--- src/rtl/clk_src_supervisor.sv ---
// clk_src_supervisor: ext/int clock mux supervisor with qualification, fallback and fabric reset stretch.
// Define CLK_SUP_AUTO_RETURN_EN to re-qualify the external clock automatically after a loss.
module clk_src_supervisor #(
  parameter int SYNC_STAGES    = 2,
  parameter int HOLDOFF_CYCLES = 40000,
  parameter int RST_STRETCH    = 64,
  parameter int CNT_W          = 16
) (
  input  logic             clk,
  input  logic             nrst,
  input  logic             locked_async,
  input  logic             ext_active_async,
  input  logic             force_int_async,
  input  logic             rearm,
  input  logic             clear_count,
  output logic             clk_int_select,
  output logic             fabric_rst_n,
  output logic             ext_lost,
  output logic [CNT_W-1:0] switch_count,
  output logic [1:0]       state
);
  localparam int QW = $clog2(HOLDOFF_CYCLES + 1);
  localparam int SW = $clog2(RST_STRETCH + 1);
  typedef enum logic [1:0] {INT = 2'd0, QUAL = 2'd1, EXT = 2'd2} st_t;
  st_t st;
  logic [SYNC_STAGES-1:0] lk_q, ex_q, fo_q;
  logic locked_s, ext_s, force_s, lock_rise, loss, sw, armed;
  logic [QW-1:0] qual_cnt;
  logic [SW-1:0] stretch, stretch_nxt;
  assign locked_s  = lk_q[SYNC_STAGES-1];
  assign ext_s     = ex_q[SYNC_STAGES-1];
  assign force_s   = fo_q[SYNC_STAGES-1];
  assign lock_rise = lk_q[SYNC_STAGES-2] & ~locked_s;
  assign loss      = st == EXT && !ext_s;
  assign sw        = (st == EXT && (force_s || !ext_s)) ||
                     (st == QUAL && ext_s && !force_s && qual_cnt == QW'(HOLDOFF_CYCLES - 1));
  assign stretch_nxt = (sw || lock_rise) ? SW'(RST_STRETCH) : (stretch != '0) ? stretch - SW'(1) : stretch;
  assign state = st;
  always_ff @(posedge clk or negedge nrst) begin
    if (!nrst) begin
      lk_q           <= '0;
      ex_q           <= '0;
      fo_q           <= '0;
      st             <= INT;
      qual_cnt       <= '0;
      clk_int_select <= 1'b1;
      stretch        <= '0;
      fabric_rst_n   <= 1'b0;
      switch_count   <= '0;
      ext_lost       <= 1'b0;
    end else begin
      lk_q         <= {lk_q[SYNC_STAGES-2:0], locked_async};
      ex_q         <= {ex_q[SYNC_STAGES-2:0], ext_active_async};
      fo_q         <= {fo_q[SYNC_STAGES-2:0], force_int_async};
      stretch      <= stretch_nxt;
      // next-cycle locked_s is the stage just before the synchronizer output
      fabric_rst_n <= stretch_nxt == '0 && lk_q[SYNC_STAGES-2];
      switch_count <= clear_count ? CNT_W'(sw) :
                      (sw && ~&switch_count) ? switch_count + CNT_W'(1) : switch_count;
      ext_lost     <= loss | (ext_lost & ~clear_count);
      case (st)
        INT: if (ext_s && !force_s && armed) begin
          st       <= QUAL;
          qual_cnt <= '0;
        end
        QUAL: if (!ext_s || force_s) st <= INT;
          else if (sw) begin
            st             <= EXT;
            clk_int_select <= 1'b0;
          end else qual_cnt <= qual_cnt + QW'(1);
        EXT: if (sw) begin
          st             <= INT;
          clk_int_select <= 1'b1;
        end
        default: st <= INT;
      endcase
    end
  end
`ifdef CLK_SUP_AUTO_RETURN_EN
  logic unused_rearm;
  assign unused_rearm = rearm;
  assign armed = 1'b1;
`else
  always_ff @(posedge clk or negedge nrst) begin
    if (!nrst) armed <= 1'b1;
    else armed <= loss ? 1'b0 : rearm ? 1'b1 : armed;
  end
`endif
endmodule
--- config.mk ---
export PLATFORM = ihp-sg13g2
export DESIGN_NAME = clk_src_supervisor
export DESIGN_NICKNAME = d
export VERILOG_FILES = /design/src/rtl/clk_src_supervisor.sv
export SDC_FILE = /design/constraint.sdc
export NUM_CORES = 1
export LEC_CHECK = 0
export BUFFER_PORTS_ARGS = -buffer_cell sg13g2_buf_2
export CORE_ASPECT_RATIO = 0.75
export CORE_MARGIN = 18
export CORE_UTILIZATION = 40
export CTS_BUF_LIST = sg13g2_buf_8
export CTS_CLUSTER_DIAMETER = 150
export CTS_CLUSTER_SIZE = 8
export DETAILED_ROUTE_END_ITERATION = 8
export PLACE_DENSITY = 0.64
export SLEW_MARGIN = 20
export SYNTH_ARGS = -nofsm -noshare
export SYNTH_HDL_FRONTEND = slang
export SYNTH_SLANG_ARGS = --single-unit
--- constraint.sdc ---
create_clock -name clk -period 3.7 [get_ports clk]
set_input_delay 1.11 -clock clk [delete_from_list [all_inputs] [get_ports clk]]
set_output_delay 1.11 -clock clk [all_outputs]
set_load 0.005 [all_outputs]
==> impl_metrics.yaml, run 1 <==
run_status:
  status: "finished clean"
cts:
  postCtsSetupBuffers: 0
  postCtsResizedCells: 0
  cts_made_buffers: 9
  cts_sinks: 51
  clkLatencyLatePin_ns: 0.18
  clockBufferDepth: 2
  clk_pin_slew_ns: 0.03
  clock-root-buffer: "buf_8"
  tritoncts: "done"
  cts_hold_repair.buffers: 0
  htree_levels: 3
power:
  p_leak_uw: 0.404
  peakVddDrop_mv: 3.55
  finalPower_uw: 1210
  power_density_nw_per_um2: 237
global_routing:
  grt_pass1_vias: 2019
  grt_use_total_pct: 5.18
  grt_max_degree: 9
  grt-ovfl-total: 0
  grt_pass1_wl_um: 12100
  grt_antenna_before_repair: 0
layout:
  final_nets: 316
  drive_gt1_share_pct: 14.1
  antennaDiodeCount: 0
  finalNonFillerCells: 312
  fillerInstances: 662
  final_util_pct: 45.6
  mostFrequentLayoutCells: "dfrbpq_1, buf_2, nor2_1"
  final_common_cell: "dfrbpq_1"
  area_growth_pct: 11.3
synthesis:
  avgSynthCellArea_um2: 17.4
  synth_seq_cells: 51
  ys_seq_area_share_pct: 54.4
  yosys-mux-area-fraction_pct: 3.56
  synthDistinctLibCells: 30
  synthSimpleGateAreaFrac_pct: 26.4
  synth_fp_nets: 271
  yosys.area_share.xor_xnor_pct: 2.53
  synthCells: 264
  synth_compound_area_share_pct: 9.17
  synth.yosys.warnings: 1
  synth_area_um2: 4590
  synth_comb_area_leader: "simple AND/OR/NAND/NOR gates"
worst_setup_path:
  cp_cell_sequence: "buf_2 > buf_1 > buf_1 > buf_1"
  path_depth: 4
  cp_common_cell: "buf_1"
  cp-end-kind: "async pin"
  cp_data_arrival_time_ns: 1.88
  critPathKind: "in -> async"
  cp_top_family: "buffers and inverters"
  reg2regPathDepth: 6
  max_stage_delay_ns: 0.24
  crit_slowest_cell: "buf_1"
  critPathBufInv: 4
  worst-path-max-fanout: 8
  startpoint_type: "input port"
  cp.required_ns: 3.70
timing:
  tightest_slew_ns: 0.412
  fmax_mhz: 532
  tns_ns: 0
  finalSetupViolCount: 0
  slew_headroom_pct: 83.5
  period_needed_ns: 1.88
  fin_skew_ns: 0.00422
  hold_slack_ns: 0.193
  period_share_pct: 50.8
  hold_viol_final: 0
  drv_fanout: 0
  drv_slew: 0
  rsz0062_at_grt: "false"
detailed_routing:
  viasPerCell: 6.38
  avgRoutedWirePerCell_um: 23.8
  drt_iter0_drc: 89
  drc: 0
  vias: 1992
  drt_pass1_iterations: 4
  ant_nets: 0
  wl_um: 7410
worst_hold_path:
  min_path_type: "reg -> reg"
  min_path_cells: 0
floorplan:
  io-pin-count: 28
  die_h_um: 129
  start_util_pct: 41.0
  num_rows: 24
  n_tap_cell: 0
  coreArea_um2: 11200
  fp.dieW_um: 160
  dieArea_um2: 20600
flow_run:
  cap_violations: 0
place:
  place_inst: 298
  dp_hpwl_um: 5420
  port_buffers: 27
  finalWeightedCongestion: 0.487
-- per-stage QoR --
step | area, µm² | setup WS [ns]
2_1_floorplan | 4590 | 2.06
3_3_place_gp | 4870 | 1.66
3_5_place_dp | 4870 | 1.63
4_1_cts | 5110 | 1.81
5_1_grt | 5110 | 1.77
6_report | 5110 | 1.82
-- state kept, by name, summed over array words and instances, names as in the netlist --
signal,flops
ext_lost,1
switch_count,16
lk_q,2
ex_q,2
fo_q,2
fabric_rst_n,1
qual_cnt,16
stretch,7
clk_int_select,1
armed,1
state,2
-- path summary, 6_finish.rpt --
check	slack [ns]	to	start
min in group asynchronous	1.11	state[1]	nrst
max reg2reg	2.08	switch_count[6]	qual_cnt[0]
max	1.82	switch_count[1]	nrst
max in group clk	2.02	switch_count[13]	switch_count[13]
min reg2reg	0.19	fo_q[1]	fo_q[0]
min	0.19	fo_q[1]	fo_q[0]
-- where the power goes --
| group | total, µW | switching (µW) | internal, µW |
|---|---|---|---|
| logic | 78.9 | 43.8 | 35.0 |
| clock network | 319 | 135 | 183 |
| registers | 815 | 20.7 | 794 |
| total | 1210 | 200 | 1010 |
-- cells in the mapped netlist, drive strengths merged --
| cell | n | area share [%] |
|---|---|---|
| nand3 | 9 | 1.8 |
| and3 | 5 | 1.4 |
| dfrbpq | 51 | 54 |
| mux2 | 9 | 3.6 |
| nand2b | 9 | 1.8 |
| nor2 | 24 | 3.8 |
| and4 | 4 | 1.3 |
| nor2b | 8 | 1.6 |
| or3 | 6 | 1.7 |
| xor2 | 8 | 2.5 |
| or4 | 6 | 1.9 |
| and2 | 3 | 0.59 |
| nand4 | 11 | 2.6 |
| dlygate4sd2 | 1 | 0.32 |
| nor3 | 12 | 2.7 |
| o21ai | 22 | 4.3 |
| buf | 8 | 1.5 |
| inv | 18 | 2.1 |
| a21oi | 21 | 4.3 |
| or2 | 3 | 0.67 |
| nor4 | 7 | 1.9 |
| a21o | 2 | 0.55 |
| nand2 | 17 | 2.7 |
-- metal layers --
metal,GRT usage (%),part of all wire [%],routed length (µm),vias up
Metal5,0,0,0,-
Metal4,0,0.70,52,0
Metal3,8.57,48,3530,19
Metal2,12.7,52,3830,913
Metal1,-,-,-,1060
-- logic make-up (layout without fill, tap and decap cells) --
group | count (synthesis) | in the layout
compound gates | 45 | 45
xor+xnor | 8 | 8
buf+inv | 27 | 75
flops | 51 | 51
mux | 9 | 9
simple gates | 124 | 124
-- worst register-to-register path, stage by stage, from the launching register on --
cell and delay [ns]:
dfrbpq_1 0.22, nand4_1 0.27, nor4_2 0.21, a21oi_2 0.20, buf_1 0.18, nor4_1 0.21
mux2_1 0.20
-- final cells by class --
cell class | count | area (µm²) | share of cell area, %
multi-input combinational | 186 | 1910 | 37.4
sequential | 51 | 2500 | 48.9
timing repair buffer | 43 | 361 | 7.07
clock buffer | 9 | 212 | 4.16
inverter | 18 | 98.0 | 1.92
clock inverter | 5 | 27.2 | 0.533
Power figures use the tool's default switching activity.
==> inputs of run 2 (changes only) <==
--- a/config.mk
+++ b/config.mk
@@ -5,6 +5,7 @@
 export SDC_FILE = /design/constraint.sdc
 export NUM_CORES = 1
 export LEC_CHECK = 0
+export ABC_AREA = 1
 export BUFFER_PORTS_ARGS = -buffer_cell sg13g2_buf_2
 export CORE_ASPECT_RATIO = 0.75
 export CORE_MARGIN = 18
@@ -13,7 +14,7 @@
 export CTS_CLUSTER_DIAMETER = 150
 export CTS_CLUSTER_SIZE = 8
 export DETAILED_ROUTE_END_ITERATION = 8
-export PLACE_DENSITY = 0.64
+export PLACE_DENSITY = 0.66
 export SLEW_MARGIN = 20
 export SYNTH_ARGS = -nofsm -noshare
 export SYNTH_HDL_FRONTEND = slang
==> constraint.sdc (replaced) <==
create_clock -name clk -period 1.56 [get_ports clk]
set_input_delay 0.468 -clock clk [delete_from_list [all_inputs] [get_ports clk]]
set_output_delay 0.468 -clock clk [all_outputs]
set_load 0.005 [all_outputs]
==> impl_metrics.yaml, run 2 <==
timing:
  slew_headroom_pct: 89.4
  drv_slew: 0
  fin_skew_ns: 0.00378
  rsz0062_at_grt: "true"
  tightest_slew_ns: 0.265
  fmax_mhz: 690
  hold_viol_final: 0
  finalSetupViolCount: 0
  period_needed_ns: 1.45
  drv_fanout: 0
  period_share_pct: 92.9
floorplan:
  dieArea_um2: 20400
  n_tap_cell: 0
  num_rows: 24
  io-pin-count: 28
  coreArea_um2: 11100
  fp.dieW_um: 159
  die_h_um: 128
  start_util_pct: 40.8
layout:
  mostFrequentLayoutCells: "inv_1, dfrbpq_1, nor2_1, nand2_1, buf_1"
  final_nets: 385
  drive_gt1_share_pct: 21.3
  finalNonFillerCells: 381
  antennaDiodeCount: 0
  final_util_pct: 48.3
  area_growth_pct: 18.3
  final_common_cell: "inv_1"
  largestRegisters: "qual_cnt: 16 flops, switch_count: 16 flops, stretch: 7 flops"
detailed_routing:
  drc: 0
  vias: 2103
  wl_um: 7510
  drt_iter0_drc: 81
  viasPerCell: 5.52
  ant_nets: 0
  drt_pass1_iterations: 4
  avgRoutedWirePerCell_um: 19.7
synthesis:
  synthDistinctLibCells: 22
  synth_fp_nets: 312
  synth_seq_cells: 51
  synth_ff_type: "dfrbpq_1"
  synth.most_common_cell: "dfrbpq_1"
  ys_top_cells_by_count: "dfrbpq_1, inv_1, nand2_1, nor2_1"
  ys_seq_area_share_pct: 54.9
  synth_area_um2: 4550
  synth.yosys.warnings: 1
  yosys-top-cells-area: "dfrbpq_1, nand2_1, nor2_1, inv_1, nand3_1"
  netlist.area_leader.share_pct: 54.9
  avgSynthCellArea_um2: 14.9
  yosysTopAreaCell: "dfrbpq_1"
  synthCells: 305
global_routing:
  grt_use_total_pct: 5.10
  grt_pass1_wl_um: 12200
  grt_pass1_vias: 2191
  grt-ovfl-total: 0
  grt_max_degree: 9
  grt_antenna_before_repair: 0
place:
  dp_hpwl_um: 5780
  finalWeightedCongestion: 0.475
  port_buffers: 27
  place_inst: 360
worst_setup_path:
  cp_data_arrival_time_ns: 1.51
  crit_slowest_cell: "dfrbpq_2"
  reg2regPathDepth: 12
  cp_common_cell: "nand2_2"
  cp-end-kind: "flip-flop"
  critPathKind: "reg -> reg"
  startpoint_type: "flip-flop"
  worst-path-max-fanout: 4
  cp.required_ns: 1.62
  max_stage_delay_ns: 0.19
  cp_cell_sequence: "nand2_2 > nor3_2 > nand4_1 > nor3_2 > nand4_1 > nor3_2 > nand3_1 > nand2_2 > nand2_2 > buf_2 > nand2_2 > nand2_1"
cts:
  clock-root-buffer: "buf_8"
  tritoncts: "done"
  cts_made_buffers: 9
  clkLatencyLatePin_ns: 0.17
  clk_pin_slew_ns: 0.03
  clockBufferDepth: 2
  cts_sinks: 51
  cts_hold_repair.buffers: 0
  htree_levels: 3
worst_hold_path:
  min_path_cells: 0
  min_path_type: "reg -> reg"
power:
  p_leak_uw: 0.385
  peakVddDrop_mv: 9.04
  power_density_nw_per_um2: 559
flow_run:
  cap_violations: 0
run_status:
  status: "finished clean"
run 2: changes by cell type after synthesis, sizes merged, moves of 9 or more:
cell,before,now
nand2,17,57
inv,18,48
nor2,24,44
nand3,9,26
nor3,12,29
mux2,9,0
o21ai,22,13
run 2: kinds of logic (layout without fill, tap and decap cells):
| kind of cell | after synthesis | count (layout) | synth area share [%] |
|---|---|---|---|
| AOI/OAI and AO/OA | 26 | 26 | 5.18 |
| xor gates and xnor gates | 1 | 1 | 0.319 |
| buffers and inverters | 54 | 130 | 7.09 |
| DFF | 51 | 51 | 54.9 |
| and+or+nand+nor | 173 | 173 | 32.5 |
run 2: final cells by class:
type / instances / area (µm²)
inverter: 48 / 265
fill: 661 / 5760
sequential: 51 / 2510
clock inverter: 5 / 27.2
clock buffer: 9 / 212
timing repair buffer: 68 / 582
multi-input combinational: 200 / 1790
run 2: layer usage:
layer	routed length (µm)	vias up	GRT usage (%)
Metal1	-	1172	-
Metal2	3900	914	11.4
Metal3	3580	15	9.24
Metal4	20	2	0
Metal5	4	-	0
run 2: what timing repair did:
action / 4_1_cts / 5_1_grt
setup buffers: 0 / 7
setup endpoints to repair: 0 / 30
gates resized for setup: 0 / 20
hold endpoints to repair: 0 / 0
run 2: report_power, final:
part	internal (µW)	switching, µW	total [µW]
registers	1940	38.9	1980
logic	105	173	278
clock network	434	317	751
run 2: worst paths after layout:
| path | from | to | slack (ns) |
|---|---|---|---|
| min in group asynchronous | nrst | stretch[3] | 0.55 |
| max in group asynchronous | nrst | qual_cnt[2] | 0.65 |
| worst min register to register | fo_q[0] | fo_q[1] | 0.19 |
| worst min-delay path | fo_q[0] | fo_q[1] | 0.19 |
| worst max-delay path | switch_count[1] | switch_count[8] | 0.11 |
| worst max register to register | switch_count[1] | switch_count[8] | 0.11 |
run 2: worst max-delay path, delay by kind of cell, from the launching register on:
kind	cells	cell delay (ns)
flops	1	0.19
buf+inv	1	0.12
simple gates	11	1.03
run 2: per-stage QoR:
step	hold WS [ns]	instance area [µm²]	TNS, ns	power, µW	setup slack (ns)
6_report	0.194	5390	0	3010	0.111
3_3_place_gp	0.184	5020	0	2260	0.0314
3_5_place_dp	0.188	5020	0	2270	0.0197
5_1_grt	0.197	5390	-0.254	3130	-0.0238
2_1_floorplan	0.184	4560	-0.0587	2170	-0.00618
4_1_cts	0.196	5260	0	3020	0.00743
==> inputs of run 3 (changes only) <==
--- a/config.mk
+++ b/config.mk
@@ -15,6 +15,7 @@
 export CTS_CLUSTER_SIZE = 8
 export DETAILED_ROUTE_END_ITERATION = 8
 export PLACE_DENSITY = 0.66
+export REMOVE_ABC_BUFFERS = 1
 export SLEW_MARGIN = 20
 export SYNTH_ARGS = -nofsm -noshare
 export SYNTH_HDL_FRONTEND = slang
==> impl_metrics.yaml, run 3 (synthesis results as in run 2) <==
detailed_routing:
  drt_pass1_iterations: 4
  drc: 0
  ant_nets: 0
  viasPerCell: 5.60
  wl_um: 8040
  vias: 2205
  avgRoutedWirePerCell_um: 20.4
  drt_iter0_drc: 110
worst_setup_path:
  critPathKind: "reg -> reg"
  startpoint_type: "flip-flop"
  cp_cell_sequence: "nand2_2 > nor3_2 > nand4_1 > buf_1 > buf_1 > buf_1 > buf_1 > buf_1 > buf_1 > buf_1 > buf_1 > nor2_2 > nor2_1 > nor3_1 > nand2_2 > nand2_2"
  crit_path_start: "switch_count[1]"
  cp_data_arrival_time_ns: 1.60
  cp-end-kind: "flip-flop"
  worst-path-max-fanout: 3
  r2r_start: "switch_count[1]"
  reg2regPathDepth: 16
  r2r_slack_ns: 0.02
  cp_common_cell: "buf_1"
  max_stage_delay_ns: 0.19
  r2r-end: "switch_count[8]"
  cp.required_ns: 1.62
  crit_slowest_cell: "dfrbpq_2"
layout:
  seq_area_um2: 2500
  mostFrequentLayoutCells: "inv_1, dfrbpq_1, buf_1"
  fillerInstances: 673
  area_growth_pct: 21.2
  antennaDiodeCount: 0
  final_nets: 398
  drive_gt1_share_pct: 23.4
  largestRegisters: "qual_cnt: 16 flops, switch_count: 16 flops, stretch: 7 flops"
  multiInputGateArea_um2: 1820
  final_common_cell: "inv_1"
cts:
  htree_levels: 3
  clockBufferDepth: 2
  cts_hold_repair.buffers: 0
  clock-root-buffer: "buf_8"
  clk_pin_slew_ns: 0.03
  cts_made_buffers: 9
  clkLatencyLatePin_ns: 0.18
  tritoncts: "done"
  cts_sinks: 51
power:
  power_density_nw_per_um2: 549
  p_leak_uw: 0.374
  peakVddDrop_mv: 8.28
global_routing:
  grt_max_degree: 9
  grt_use_metal4_pct: 0.280
  grt_pass1_wl_um: 12400
  grt_use_metal3_pct: 9.02
  use_metal2_pct: 12.5
  grt_pass1_vias: 2206
  grt-ovfl-total: 0
  grt_antenna_before_repair: 0
  grt_use_total_pct: 5.32
  top_usage_layer: "Metal2"
place:
  port_buffers: 27
  dp_hpwl_um: 5690
  place_ws_ns: -0.0163
  finalWeightedCongestion: 0.466
timing:
  tns_ns: 0
  fmax_mhz: 650
  drv_slew: 0
  hold_viol_final: 0
  fin_skew_ns: 0.00419
  rsz0062_at_grt: "true"
  period_needed_ns: 1.54
  slew_headroom_pct: 89.1
  worst_slack_ns: 0.0213
  tightest_slew_ns: 0.274
  finalSetupViolCount: 0
  period_share_pct: 98.6
  drv_fanout: 0
worst_hold_path:
  min_path_cells: 0
  min_from: "ex_q[0]"
  min_path_type: "reg -> reg"
  hold-path-endpoint: "ex_q[1]"
floorplan:
  io-pin-count: 28
  coreArea_um2: 11100
  dieArea_um2: 20400
  num_rows: 24
  die_h_um: 128
  n_tap_cell: 0
  fp.dieW_um: 159
  start_util_pct: 40.8
flow_run:
  cap_violations: 0
run_status:
  status: "finished clean"
[run 3: cell count changes in the layout (fill, tap and decap cells not counted), sizes merged]
cell  before  now
buf       77   90
[run 3: metrics by stage]
step	instance area [µm²]	hold WS [ns]	instances	util, %	total power [µW]
2_1_floorplan	4490	0.184	299	-	2160
3_3_place_gp	5060	0.185	364	45.4	2260
3_5_place_dp	5060	0.184	364	45.4	2270
4_1_cts	5380	0.193	388	48.2	3040
5_1_grt	5520	0.196	394	49.5	3140
6_report	5520	0.192	394	49.5	3030
[run 3: how the worst max path moves through the flow]
stage	to
after global placement	switch_count[4]
after global routing	switch_count[8]
after detailed placement	switch_count[13]
final	switch_count[8]
after CTS	switch_count[13]
after floorplan	switch_count[0]
[run 3: per-layer routing]
layer | vias up | wire length (µm)
Metal1 | 1197 | -
Metal2 | 963 | 4360
Metal3 | 45 | 3470
Metal4 | 0 | 209
Metal5 | - | 0
[run 3: report_power, final]
| part | internal (µW) | switching, µW | total [µW] |
|---|---|---|---|
| Sequential | 1940 | 38.8 | 1980 |
| Clock | 434 | 328 | 762 |
| Combinational | 110 | 182 | 291 |
[run 3: cell type report]
class,count,share of cell area [%]
multi-input cells,200,33.0
clock inverters,5,0.493
inverters,48,4.80
clock buffers,9,3.85
repair buffers,81,12.6
flip-flops and latches,51,45.3
[run 3: timing repair]
item | 4_1_cts | 5_1_grt
setup buffers | 10 | 6
resized for setup | 1 | 29
setup endpoints to repair | 6 | 24
pin swaps | 1 | 5
[run 3: critical path: cells and delay by family, from the launching register on]
kind                   cells  cell delay [ns]
buffers and inverters      8             0.59
flip-flops                 1             0.19
AND/OR/NAND/NOR            8             0.66
